### config.mk
export PLATFORM = asap7
export DESIGN_NAME = sdram_cmd_arbiter
export DESIGN_NICKNAME = d
export VERILOG_FILES = /design/src/rtl/sdram_cmd_arbiter.sv
export SDC_FILE = /design/constraint.sdc
export NUM_CORES = 1
export LEC_CHECK = 0
export ABC_AREA = 0
export BUFFER_PORTS_ARGS = -buffer_cell BUFx4_ASAP7_75t_R
export CORE_MARGIN = 0.5
export CORE_UTILIZATION = 40
export CORNER = TC
export CTS_BUF_LIST = BUFx8_ASAP7_75t_R
export CTS_CLUSTER_DIAMETER = 30
export DETAILED_ROUTE_END_ITERATION = 10
export GPL_TIMING_DRIVEN = 0
export MAX_ROUTING_LAYER = M5
export PLACE_DENSITY = 0.79
export SYNTH_ARGS = -nofsm -noshare
export SYNTH_HDL_FRONTEND = slang
export SYNTH_SLANG_ARGS = --single-unit
### constraint.sdc
# times in ps, capacitances in fF
create_clock -name Sys_clk -period 236 [get_ports Sys_clk]
set_input_delay 23.6 -clock Sys_clk [delete_from_list [all_inputs] [get_ports Sys_clk]]
set_output_delay 23.6 -clock Sys_clk [all_outputs]
set_load 0.5 [all_outputs]
### src/rtl/sdram_cmd_arbiter.sv
// SDRAM command-bus owner: forwards the init sequencer until INIT_DONE, then arbitrates
// refresh (fixed priority) and write/read (round-robin), holding each grant until its END pulse.
module sdram_cmd_arbiter #(
    parameter int SDRAM_ADDR_WIDTH = 12,
    parameter int SDRAM_BANK_WIDTH = 2,
    parameter int REF_CYCLES       = 780
) (
    input  logic                        Sys_clk,
    input  logic                        Rst_n,
    input  logic                        INIT_DONE,
    input  logic [3:0]                  COMMAND_INIT,
    input  logic [SDRAM_ADDR_WIDTH-1:0] INIT_A_ADDR,
    input  logic [SDRAM_BANK_WIDTH-1:0] INIT_BANK_ADDR,
    input  logic [3:0]                  AREF_CMD,
    input  logic [SDRAM_ADDR_WIDTH-1:0] AREF_A_ADDR,
    input  logic [SDRAM_BANK_WIDTH-1:0] AREF_BANK_ADDR,
    input  logic [3:0]                  WR_CMD,
    input  logic [SDRAM_ADDR_WIDTH-1:0] WR_A_ADDR,
    input  logic [SDRAM_BANK_WIDTH-1:0] WR_BANK_ADDR,
    input  logic [3:0]                  RD_CMD,
    input  logic [SDRAM_ADDR_WIDTH-1:0] RD_A_ADDR,
    input  logic [SDRAM_BANK_WIDTH-1:0] RD_BANK_ADDR,
    input  logic                        WR_REQ,
    input  logic                        RD_REQ,
    input  logic                        AREF_END,
    input  logic                        WR_END,
    input  logic                        RD_END,
    output logic                        AREF_EN,
    output logic                        WR_EN,
    output logic                        RD_EN,
    output logic [3:0]                  SDRAM_CMD,
    output logic [SDRAM_ADDR_WIDTH-1:0] SDRAM_A_ADDR,
    output logic [SDRAM_BANK_WIDTH-1:0] SDRAM_BANK_ADDR
);

    localparam logic [2:0] S_INIT  = 3'd0;
    localparam logic [2:0] S_IDLE  = 3'd1;
    localparam logic [2:0] S_AREF  = 3'd2;
    localparam logic [2:0] S_WRITE = 3'd3;
    localparam logic [2:0] S_READ  = 3'd4;

    localparam logic GNT_WRITE = 1'b0;
    localparam logic GNT_READ  = 1'b1;

    localparam logic [3:0] CMD_NOP = 4'b0111;

    localparam int TMR_W = $clog2(REF_CYCLES + 1);
    localparam logic [TMR_W-1:0] TMR_LAST = TMR_W'(REF_CYCLES - 1);

    logic [2:0]       state;
    logic [2:0]       state_nxt;
    logic [TMR_W-1:0] ref_timer;
    logic             tmr_expire;
    logic             aref_pend;
    logic             last_grant;
    logic             enter_aref;

    assign tmr_expire = (state != S_INIT) && (ref_timer == TMR_LAST);
    assign enter_aref = (state == S_IDLE) && (state_nxt == S_AREF);

    always_comb begin
        state_nxt = state;
        case (state)
            S_INIT: begin
                if (INIT_DONE)
                    state_nxt = S_IDLE;
            end
            S_IDLE: begin
                if (aref_pend)
                    state_nxt = S_AREF;
                else if (WR_REQ && RD_REQ)
                    state_nxt = (last_grant == GNT_READ) ? S_WRITE : S_READ;
                else if (WR_REQ)
                    state_nxt = S_WRITE;
                else if (RD_REQ)
                    state_nxt = S_READ;
            end
            S_AREF: begin
                if (AREF_END)
                    state_nxt = S_IDLE;
            end
            S_WRITE: begin
                if (WR_END)
                    state_nxt = S_IDLE;
            end
            S_READ: begin
                if (RD_END)
                    state_nxt = S_IDLE;
            end
            default: state_nxt = S_INIT;
        endcase
    end

    // Grants are registered from the next state so they line up exactly with the grant states.
    always_ff @(posedge Sys_clk or negedge Rst_n) begin
        if (!Rst_n) begin
            state      <= S_INIT;
            AREF_EN    <= 1'b0;
            WR_EN      <= 1'b0;
            RD_EN      <= 1'b0;
            last_grant <= GNT_READ;
        end else begin
            state   <= state_nxt;
            AREF_EN <= (state_nxt == S_AREF);
            WR_EN   <= (state_nxt == S_WRITE);
            RD_EN   <= (state_nxt == S_READ);
            if (state == S_IDLE && state_nxt == S_WRITE)
                last_grant <= GNT_WRITE;
            else if (state == S_IDLE && state_nxt == S_READ)
                last_grant <= GNT_READ;
        end
    end

    // A timer expiry coinciding with refresh entry keeps the request pending.
    always_ff @(posedge Sys_clk or negedge Rst_n) begin
        if (!Rst_n) begin
            ref_timer <= '0;
            aref_pend <= 1'b0;
        end else begin
            if (state == S_INIT || tmr_expire)
                ref_timer <= '0;
            else
                ref_timer <= ref_timer + 1'b1;

            if (tmr_expire)
                aref_pend <= 1'b1;
            else if (enter_aref)
                aref_pend <= 1'b0;
        end
    end

    always_comb begin
        SDRAM_CMD       = CMD_NOP;
        SDRAM_A_ADDR    = '0;
        SDRAM_BANK_ADDR = '0;
        case (state)
            S_INIT: begin
                SDRAM_CMD       = COMMAND_INIT;
                SDRAM_A_ADDR    = INIT_A_ADDR;
                SDRAM_BANK_ADDR = INIT_BANK_ADDR;
            end
            S_AREF: begin
                SDRAM_CMD       = AREF_CMD;
                SDRAM_A_ADDR    = AREF_A_ADDR;
                SDRAM_BANK_ADDR = AREF_BANK_ADDR;
            end
            S_WRITE: begin
                SDRAM_CMD       = WR_CMD;
                SDRAM_A_ADDR    = WR_A_ADDR;
                SDRAM_BANK_ADDR = WR_BANK_ADDR;
            end
            S_READ: begin
                SDRAM_CMD       = RD_CMD;
                SDRAM_A_ADDR    = RD_A_ADDR;
                SDRAM_BANK_ADDR = RD_BANK_ADDR;
            end
            default: begin
                SDRAM_CMD       = CMD_NOP;
                SDRAM_A_ADDR    = '0;
                SDRAM_BANK_ADDR = '0;
            end
        endcase
    end

endmodule

# After elaboration in Yosys (flattened, before gate mapping)
# Index checks and enable logic that the tools add are counted.
dict set report totals {
  register_bits 18
  output_inout_bits 21
  inputBits 80
  word_cells 44
}
dict set report op_classes {
  addsub 1
  n_eq_ne 8
  mux 18
  reduce_logical 10
}
# cell count
set op_table {}
lappend op_table {{12-bit case mux with 4 select lines} 1}
lappend op_table {{3-bit two-way mux} 9}
lappend op_table {{4-bit case mux with 4 select lines} 1}
lappend op_table {{3-bit case mux with 5 select lines} 1}
lappend op_table {{3-bit by 2-bit == test with 1-bit output (second input constant)} 4}
lappend op_table {{10-bit by 1-bit adder with 10-bit output (second input constant)} 1}
lappend op_table {{10-bit == test (second input constant)} 1}
lappend op_table {{10-bit two-way mux} 1}
lappend op_table {{2-bit case mux with 4 select lines} 1}
lappend op_table {{3-bit == test (second input constant)} 2}
lappend op_table {{1-bit logical AND} 5}
lappend op_table {{1-bit two-way mux} 4}
lappend op_table {{2-bit nonzero test} 2}
lappend op_table {{3-bit by 1-bit == test with 1-bit output (second input constant)} 1}
lappend op_table {{3-bit logical NOT} 1}
lappend op_table {{3-bit nonzero test} 1}
lappend op_table {{1-bit logical OR} 1}

# Logic depth before layout (Yosys ltp)
# Gate-level depths: netlist of run 1.
dict set report logic_depth {
  depth_word 9
  depth_mapped 7
  mapped_depth_nobuf 5
}

# Worst setup path before layout of run 1
# Ideal clock, no wire load.
dict set report synth_path {
  path_kind {reg2reg}
  from {reg ref_timer[0]}
  to {reg ref_timer[9]}
  path_slack_ps -21.1
  path_stages_with_launch 5
  synth_period_minus_slack_ps 257.1
  t_arrival_ps 228.6
  n_path_buf 0
  required_time_ps 207.4
  setup_time_ps 28.6
  path_cell_list {DFFASRHQNx1 OR5x1 OR3x1 OR3x1 OAI22x1}
}
dict set report synth_via {
  elab_chain_cells 4
  word_cells_on_any_way 5
  classes_between {add/sub (1); eq/ne (1); mux (1); reduce/logical (2)}
}
# element line_no
set synth_rtl {}
lappend synth_rtl {{start: declaration} 52} ;# logic [TMR_W-1:0] ref_timer;
lappend synth_rtl {{start signal: assignment} 123} ;# ref_timer <= ref_timer + 1'b1;
lappend synth_rtl {{parallel branches: the longest is 3 deep, another holds 10-bit by 1-bit adder with 10-bit output} --}
lappend synth_rtl {{10-bit two-way mux *} 120} ;# if (state == S_INIT || tmr_expire)
# Mark *: on every way between the ends.
# A chain may end at the register's enable or synchronous reset.

# Worst setup path in the final report of run 1
dict set report layout_path {
  from {reg state[0]}
  to {out SDRAM_A_ADDR[3]}
}
dict set report layout_via {
  elab_chain_cells 2
  word_cells_on_any_way 5
  classes_between {eq/ne (3); mux (1); reduce/logical (1)}
}
# element line_no
set layout_rtl {}
lappend layout_rtl {{start: declaration} 50} ;# logic [2:0] state;
lappend layout_rtl {{start signal: assignment} 103} ;# state <= state_nxt;
lappend layout_rtl {{3-bit == test (tied with other cells)} 136} ;# case (state)
lappend layout_rtl {{12-bit case mux with 4 select lines *} 136}
lappend layout_rtl {{end: declaration} 32} ;# output logic [SDRAM_ADDR_WIDTH-1:0] SDRAM_A_ADDR,
# Mark *: on every way between the ends. The rest lies on a longest branch, timed or not.

==> metrics.cfg, run 1 <==
[status]
status=finished with violations
violations=negative setup slack

[floorplanning]
coreArea_um2=45.56
num_io_pins=101
initial_core_util_pct=40.99
die_w_um=7.833
die_y_um=7.833
die-area_um2=61.36
fp-row-count=25

[critical_path]
cp.arrival_ps=274
critPathLaunchType=flip-flop
cp_data_required_time_ps=212
crit_path_top_delay_cell=DFFASRHQNx1
slowest_delay_ps=76
path_cells=INVx2 -> AND3x4 -> BUFx6f -> AO22x1 -> AO221x1 -> BUFx4
cp-end-kind=output pin
critPathKind=reg -> out
path_delay_family=flip-flops
crit_buf_inv=3
critPathMaxFanout=6

[run]
cap_viol_max_count=0

[clock_network]
cts_buffers=3
clk_pin_slew_worst_paths_ps=14
htree_levels=1
cts_tree=built
cts-root-buf=BUFx8
worstSkewPairLatency_ps=44
cts_max_path_buffers=2
cts.sinks=17

[sta]
final_max_slew_viol_count=0
skew_ps=1.309
tns_ps=-1091
hold_violations=0
tightest_slew_ps=55.68
post-route-period-util_pct=126.0
period_minus_slack_ps=297.3
rsz0062_at_grt=true
fmax_mhz=3364
worst_slack_ps=-61.30
setup_viol=24
relSlewSlack_pct=82.60
holdWs_ps=1.068

[power_and_ir_drop]
power.leakage_uw=0.03136
ir_drop_v=0.006021
p_per_area_mw_per_mm2=20790

[global_routing]
grt_pass1_wl_um=896
grt_max_degree=18
grt.total_usage_pct=15.28
globalRoute.totalOverflow=0
grt_pass1_vias=2058

[synthesis]
ys_seq_area_share_pct=34.50
netlist.area_leader.share_pct=34.50
syn_area_um2=18.68
async_flop_share_pct=100.0
ys_types=23
synth_cells=138
synth_seq_cells=17
synth_common_cells=AO221x1, DFFASRHQNx1, INVx1
netlist_top_cells_area=DFFASRHQNx1, AO221x1, AO22x1
yosysTopAreaCell=DFFASRHQNx1
synth_warnings=1
synthFlopType=DFFASRHQNx1
avgSynthCellArea_um2=0.1353

[placed_design]
dp_hpwl_um=459.9
gp_congestion=0.6119
io_buffers=100
pre_cts_slack_ps=-43.23
place_area_um2=31.06

[routing]
antenna_left=0
wirelength_um=586
drt-wirelength-per-cell_um=1.760
detail_route.vias_per_cell=6.492
drt_iter0_markers=83
drc=0
dr.pass1.iters=4
dr_total_vias=2162

[final_layout]
final_util_pct=76.58
fin_area_um2=34.89
area_delta_synth_final_pct=86.81
antenna_cells=0
fin_nets=364
layout-drive-gt1-share_pct=57.60

[min_path]
min_path_type=in -> async

==> flip-flops by register name (all words and copies together), names as in the netlist <==
name and count:
RD_EN 1, state 2, WR_EN 1, last_grant 1, AREF_EN 1, aref_pend 1, ref_timer 10
==> final cells by class <==
type	instances	area, µm²
well taps	50	1.458
clock buffers	3	0.5249
repair buffers	126	12.77
tie cells	17	0.7436
inverters	12	0.5686
plain buffers	6	0.6707
clock inverters	1	0.04374
fillers	230	10.67
flip-flops and latches	17	6.444
multi-input cells	101	11.66
==> cells by family after synthesis <==
kind of cell	synth area share, %
and+or+nand+nor	21.47
xor gates and xnor gates	1.717
buffers and inverters	5.699
other	0.2342
AOI/OAI and AO/OA	36.38
DFF	34.50
==> worst paths after layout <==
path,startpoint,slack [ps],cells after the start,end
max,state[0],-61,6,SDRAM_A_ADDR[3]
min in group Sys_clk,RD_END,11,3,RD_EN
max reg2reg,state[0],-26,7,last_grant
max in group asynchronous,Rst_n,203,2,last_grant
min reg2reg,ref_timer[9],62,1,ref_timer[9]
min,Rst_n,1,2,state[0]
==> routing by layer <==
layer | vias to the layer above | track usage (%) | routed length [µm]
M2 | 1091 | 25.65 | 188
M3 | 187 | 21.99 | 271
M4 | 73 | 3.862 | 59
M6 | 0 | - | 0
M5 | 0 | 6.402 | 65
M1 | 811 | - | -
M7 | - | - | 0
==> placed cells by master, fill, tap and decap left out <==
cell and n:
BUFx4 90, BUFx3 24, DFFASRHQNx1 17, TIEHIx1 17, AO221x1 17, BUFx4f 11, INVx1 10, AO22x1 10
OR3x1 9, NAND2x1 9, AO32x1 9, OA21x2 8, AND3x1 6, BUFx6f 5, AND2x2 5, OAI21x1 5
NOR2x1 3, OR2x2 3, AND3x4 3, INVx2 3, AO21x1 3, BUFx8 3, OR5x1 2, AND2x4 2
XNOR2x2 2, BUFx2 2, OR4x1 1, NAND2x2 1, AND3x2 1, OAI22x1 1, AOI22x1 1
==> report_power, final <==
group          switching, µW  leakage (µW)  internal, µW
sequential              15.1       0.00260          91.7
clock                   27.3      0.000742          44.0
combinational            208        0.0280           339
==> per-stage QoR <==
stage / instances / power (µW)
6_report: 333 / 725.3
5_1_grt: 333 / 748.8
4_1_cts: 327 / 685.8
3_5_place_dp: 304 / 543.1
3_3_place_gp: 304 / 543.4
2_1_floorplan: 154 / 365.4
==> repair_timing <==
item                                   CTS  global route
gates cloned                             0             0
pin swaps                               10            19
setup buffers                           17             8
endpoints found under the hold margin   18             0
gates resized for setup                 21            16
hold buffers                             2             0
setup endpoints to repair               23            25
No activity file was read; power rests on OpenSTA's default activity.
==> run 2: changes to the inputs <==
--- a/config.mk
+++ b/config.mk
@@ -16,5 +16,5 @@
 export GPL_TIMING_DRIVEN = 0
 export MAX_ROUTING_LAYER = M5
-export PLACE_DENSITY = 0.79
+export PLACE_DENSITY = 0.81
 export SYNTH_ARGS = -nofsm -noshare
 export SYNTH_HDL_FRONTEND = slang
==> constraint.sdc (replaced) <==
# times in ps, capacitances in fF
create_clock -name Sys_clk -period 240 [get_ports Sys_clk]
set_input_delay 60 -clock Sys_clk [delete_from_list [all_inputs] [get_ports Sys_clk]]
set_output_delay 60 -clock Sys_clk [all_outputs]
set_load 0.5 [all_outputs]
==> run 2 against run 1 <==
The flow still finishes with violations (negative setup slack). Worst hold slack gained 18 ps. First-iteration DRC count shrank 39%. Die area is the same. Critical path depth shrank 1. Count of clock-buffer cells in the layout is the same. Non-clock buffer count shrank 2. Critical path type unchanged. Power grew 0.87%.
==> metrics.cfg, run 2 (same netlist as run 1, synthesis figures left out) <==
[critical_path]
critPathKind=reg -> out
crit_buf_inv=2  ; -1
slowest_delay_ps=78  ; +2 ps
path_depth=5  ; -1
r2r_cells=8  ; +1
critPathMaxFanout=10  ; +4
cp_data_required_time_ps=180  ; -32 ps
crit_path_top_delay_cell=DFFASRHQNx1
cp-end-kind=output pin
cp.arrival_ps=276  ; +2 ps
path_cells=BUFx3 -> AND3x4 -> AO22x1 -> AO221x1 -> BUFx4
critPathLaunchType=flip-flop
path_delay_family=flip-flops

[final_layout]
final_util_pct=76.48  ; -0.096 points
layout-drive-gt1-share_pct=57.65  ; about the same
final_common_cell=BUFx4
area_delta_synth_final_pct=86.57
largest_register=ref_timer
instances_no_fill=331  ; -0.60%
antenna_cells=0  ; unchanged
largest_reg_flops=10  ; unchanged
fin_nets=362  ; -0.55%
reg_top3=ref_timer: 10 flops, state: 2 flops
final_cell_mix=BUFx4, BUFx3, DFFASRHQNx1, TIEHIx1, AO221x1

[sta]
hold_violations=0  ; unchanged
post-route-period-util_pct=139.9
relSlewSlack_pct=82.27  ; -0.33 points
rsz0062_at_grt=true
skew_ps=1.366  ; +0.05720 ps
tightest_slew_ps=56.73  ; +1.049 ps
setup_viol=23  ; -4.2%
final_max_slew_viol_count=0  ; unchanged
worst_slack_ps=-95.64  ; -34.34 ps
fmax_mhz=2979
period_minus_slack_ps=335.6

[routing]
detail_route.vias_per_cell=6.278  ; -3.3%
drt_iter0_markers=51  ; -39%
dr_total_vias=2078  ; -3.9%
wirelength_um=578  ; -1.4%
dr.pass1.iters=4  ; unchanged
antenna_left=0  ; unchanged
drt-wirelength-per-cell_um=1.746  ; -0.77%
drc=0  ; unchanged

[floorplanning]
coreArea_um2=45.56  ; unchanged
die-area_um2=61.36  ; unchanged
die_w_um=7.833  ; unchanged
num_io_pins=101  ; unchanged
initial_core_util_pct=40.99  ; unchanged
die_y_um=7.833  ; unchanged
fp-row-count=25  ; unchanged

[placed_design]
dp_hpwl_um=441.3  ; -4.0%
gp_congestion=0.6289  ; +2.8%
placed_cells=304  ; unchanged
io_buffers=100  ; unchanged

[power_and_ir_drop]
power.leakage_uw=0.03114  ; -0.68%
ir_drop_v=0.004901  ; -19%
p_seq_share_pct=14.3  ; -0.4 points
switching_share_pct=35.42  ; +0.82 points
pwr-share-clk_pct=10.3  ; +0.5 points
p_comb_share_pct=75.3  ; about the same
p_switching_uw=259.1  ; +3.3%
p_int_uw=472.5  ; -0.39%
p_per_area_mw_per_mm2=21000  ; +1.0%

[clock_network]
worstSkewPairLatency_ps=44  ; about the same
cts-root-buf=BUFx8
cts_max_path_buffers=2  ; unchanged
htree_levels=1  ; unchanged
cts_tree=built
clk_pin_slew_worst_paths_ps=15  ; about the same
cts.sinks=17  ; unchanged
cts_buffers=3  ; unchanged

[run]
cap_viol_max_count=0  ; unchanged

[global_routing]
grt_pass1_wl_um=919  ; +2.6%
grt_pass1_vias=2140  ; +4.0%
globalRoute.totalOverflow=0  ; unchanged
grt_max_degree=18  ; unchanged
grt.total_usage_pct=15.97  ; +0.69 points

[status]
status=finished with violations
violations=negative setup slack

[min_path]
min_path_type=in -> async

[run 2: cell count changes in the layout (fill, tap and decap cells not counted), sizes merged]
cell | before | now
BUF | 135 | 133
[run 2: through the flow]
| step | setup TNS [ps] | power, µW | setup WS, ps | hold WS [ps] | area (µm²) |
|---|---|---|---|---|---|
| after detailed placement | -1062 | 547.0 | -64.02 | 61.06 | 31.33 |
| final | -1700 | 731.7 | -95.64 | 18.76 | 34.85 |
| after floorplan | -260.3 | 370.4 | -18.57 | 33.33 | 19.67 |
| after global placement | -1069 | 545.5 | -64.82 | 61.04 | 31.33 |
| after global routing | -1866 | 759.2 | -102.9 | 18.53 | 34.85 |
| after CTS | -1664 | 707.8 | -93.73 | 19.76 | 34.23 |
[run 2: power groups by stage]
stage	sequential [µW]	clock [µW]	combinational [µW]
2_1_floorplan	110	0	260
3_5_place_dp	113	0	434
4_1_cts	105	75.6	528
5_1_grt	106	78.0	575
3_3_place_gp	113	0	433
6_report	105	75.5	551
[run 2: area by class of cell]
cell class                      count  area, µm²
Timing Repair Buffer              123      12.52
Tap cell                           50      1.458
Inverter                           12     0.6269
Clock buffer                        3     0.5249
Multi-Input combinational cell    101      11.66
Clock inverter                      1    0.08748
Sequential cell                    17      6.444
Buffer                              7     0.7727
Fill cell                         220      10.72
Tie cell                           17     0.7436
[run 2: metal layers]
layer	track usage (%)	wire (µm)	up-vias	share of wire, %
M7	-	0	-	0
M6	-	0	0	0
M5	4.709	30	0	5.2
M4	4.916	80	39	14
M3	24.04	270	196	47
M2	26.51	196	1036	34
M1	-	-	807	-
[run 2: what timing repair did]
action | in CTS | in global routing
setup buffers | 18 | 5
endpoints found under the setup margin | 23 | 26
resized for setup | 25 | 6
hold buffers | 0 | 0
pin swaps | 11 | 9
[run 2: worst register-to-register path, delay by kind of cell (launching register included)]
| family | cells | stage delay [ps] |
|---|---|---|
| buf+inv | 4 | 84 |
| flops | 1 | 77 |
| simple gates | 1 | 24 |
| compound gates | 3 | 63 |
[run 2: path summary, 6_finish.rpt]
kind                            from              end  slack (ps)
max                         state[0]  SDRAM_A_ADDR[3]         -96
min                            Rst_n     ref_timer[6]          19
max reg2reg                 state[0]       last_grant         -25
min reg2reg                aref_pend        aref_pend          61
max in group asynchronous      Rst_n       last_grant         189
min in group Sys_clk          RD_END            RD_EN          31
==> run 3: changes to the inputs <==
PLACE_DENSITY = not set   (was 0.81)
PLACE_DENSITY_LB_ADDON = 0.2   (was not set)
SKIP_LAST_GASP = 1   (was not set)
==> run 3 against run 2 <==
Power is 4.3% higher. Largest power group unchanged. The flow still finishes with violations (negative setup slack). Register-to-register slack about the same. Utilization is 1.4 points higher. Global-route usage is 0.44 points lower. Clock skew up 0.30 ps. Die area unchanged. Sequential power about the same. Final cell count increased by 0.60%. Design area grew 1.8%.
==> metrics.cfg, run 3 (same netlist as run 1, synthesis figures left out) <==
[sta]
holdWs_ps=20.94  ; +2.177 ps
tightest_slew_ps=62.56  ; +5.832 ps
final_max_slew_viol_count=0  ; unchanged
relSlewSlack_pct=80.45  ; -1.8 points
worst_slack_ps=-98.19  ; -2.552 ps
skew_ps=1.667  ; +0.3014 ps
hold_violations=0  ; unchanged
post-route-period-util_pct=140.9  ; +1.1 points
fmax_mhz=2957  ; -0.75%
setup_viol=31  ; +35%
rsz0062_at_grt=true
period_minus_slack_ps=338.2  ; +2.552 ps

[critical_path]
critPathKind=reg -> out
cp.arrival_ps=278  ; +3 ps
cp_data_required_time_ps=180  ; about the same
cp-end-kind=output pin
critPathMaxFanout=5  ; -5
critPathLaunchType=flip-flop

[clock_network]
ctsHoldBuffers=0  ; unchanged
cts_max_path_buffers=2  ; unchanged
worstSkewPairLatency_ps=44  ; about the same
clk_pin_slew_worst_paths_ps=14  ; about the same
cts_tree=built
cts-root-buf=BUFx8
cts_buffers=3  ; unchanged
htree_levels=1  ; unchanged
cts.sinks=17  ; unchanged

[floorplanning]
die_w_um=7.833  ; unchanged
num_io_pins=101  ; unchanged
die-area_um2=61.36  ; unchanged
die_y_um=7.833  ; unchanged
initial_core_util_pct=40.99  ; unchanged
coreArea_um2=45.56  ; unchanged
fp-row-count=25  ; unchanged

[final_layout]
final_cell_mix=BUFx4, BUFx3, BUFx4f
final_common_cell=BUFx4
area_delta_synth_final_pct=89.93
largest_reg_flops=10  ; unchanged
antenna_cells=0  ; unchanged
largest_register=ref_timer
layout-drive-gt1-share_pct=60.42  ; +2.8 points
final_util_pct=77.86  ; +1.4 points
reg_top3=ref_timer: 10 flops, state: 2 flops
instances_no_fill=333  ; +0.60%
fin_nets=364  ; +0.55%
fillCellCount=212  ; -3.6%

[global_routing]
grt.total_usage_pct=15.53  ; -0.44 points
globalRoute.totalOverflow=0  ; unchanged
grt_pass1_wl_um=902  ; -1.8%
grt_pass1_vias=2102  ; -1.8%
grt_max_degree=18  ; unchanged

[min_path]
min_path_type=in -> async

[status]
status=finished with violations
violations=negative setup slack

[routing]
wirelength_um=588  ; +1.7%
drt_iter0_markers=57  ; +12%
antenna_left=0  ; unchanged
detail_route.vias_per_cell=6.414  ; +2.2%
dr.pass1.iters=4  ; unchanged
drc=0  ; unchanged
drt-wirelength-per-cell_um=1.766  ; +1.1%
dr_total_vias=2136  ; +2.8%

[power_and_ir_drop]
ir_drop_v=0.005856  ; +19%
p_per_area_mw_per_mm2=21520  ; +2.5%
power.leakage_uw=0.03244  ; +4.2%
fin_total_pwr_uw=763.5  ; +4.3%

[placed_design]
pre_cts_slack_ps=-64.24  ; -0.2277 ps
gp_congestion=0.6287  ; about the same
placed_cells=304  ; unchanged
io_buffers=100  ; unchanged
dp_hpwl_um=449.8  ; +1.9%

[run]
cap_viol_max_count=0  ; unchanged

==> run 3: power by group <==
| part | leakage (µW) | internal (µW) | switching (µW) |
|---|---|---|---|
| combinational | 0.0291 | 365 | 221 |
| clock | 0.000767 | 43.5 | 26.9 |
| sequential | 0.00260 | 90.2 | 16.7 |
| total | 0.0324 | 499 | 264 |
==> run 3: layer usage <==
layer,vias to the layer above,routed length (µm),track usage [%],share of wire [%]
M7,-,0,-,0
M6,0,0,-,0
M5,0,47,5.445,8.0
M4,63,77,6.531,13
M3,178,270,22.74,46
M2,1084,193,24.12,33
M1,811,-,-,-
==> run 3: area by class of cell <==
class,count,area (µm²),area share (%)
Clock inverter,1,0.05832,0.1644
Tap cell,50,1.458,4.110
Sequential cell,17,6.444,18.17
Buffer,7,0.9623,2.713
Inverter,12,0.5832,1.644
Timing Repair Buffer,125,12.95,36.50
Multi-Input combinational cell,101,11.75,33.13
Clock buffer,3,0.5249,1.480
Tie cell,17,0.7436,2.096
==> run 3: final timing paths <==
| check | start | endpoint | slack (ps) | cells after the start |
|---|---|---|---|---|
| max in group asynchronous | Rst_n | last_grant | 190 | 1 |
| max reg2reg | state[0] | last_grant | -25 | 7 |
| min reg2reg | aref_pend | aref_pend | 62 | 1 |
| min | Rst_n | ref_timer[2] | 21 | 1 |
| min in group Sys_clk | RD_END | RD_EN | 33 | 2 |
| max | state[0] | SDRAM_CMD[2] | -98 | 6 |
==> run 3: repair_timing <==
action                                  CTS  global route
resized for setup                        24            24
setup buffers                            21             3
endpoints found under the setup margin   24            32
cloned                                    1             0
pin swaps                                 7            27
==> run 3: through the flow <==
stage / setup TNS (ps) / area, µm²
after global routing: -1893 / 35.47
after floorplan: -260.3 / 19.67
after detailed placement: -1108 / 31.33
after global placement: -1078 / 31.33
final: -1753 / 35.47
after CTS: -1841 / 34.64
==> run 3: critical path: stages (launching register included) <==
cell and delay (ps):
DFFASRHQNx1 81, BUFx3 32, OR3x1 28, OA21x2 17, OA21x2 23, AO221x1 32
BUFx4f 19
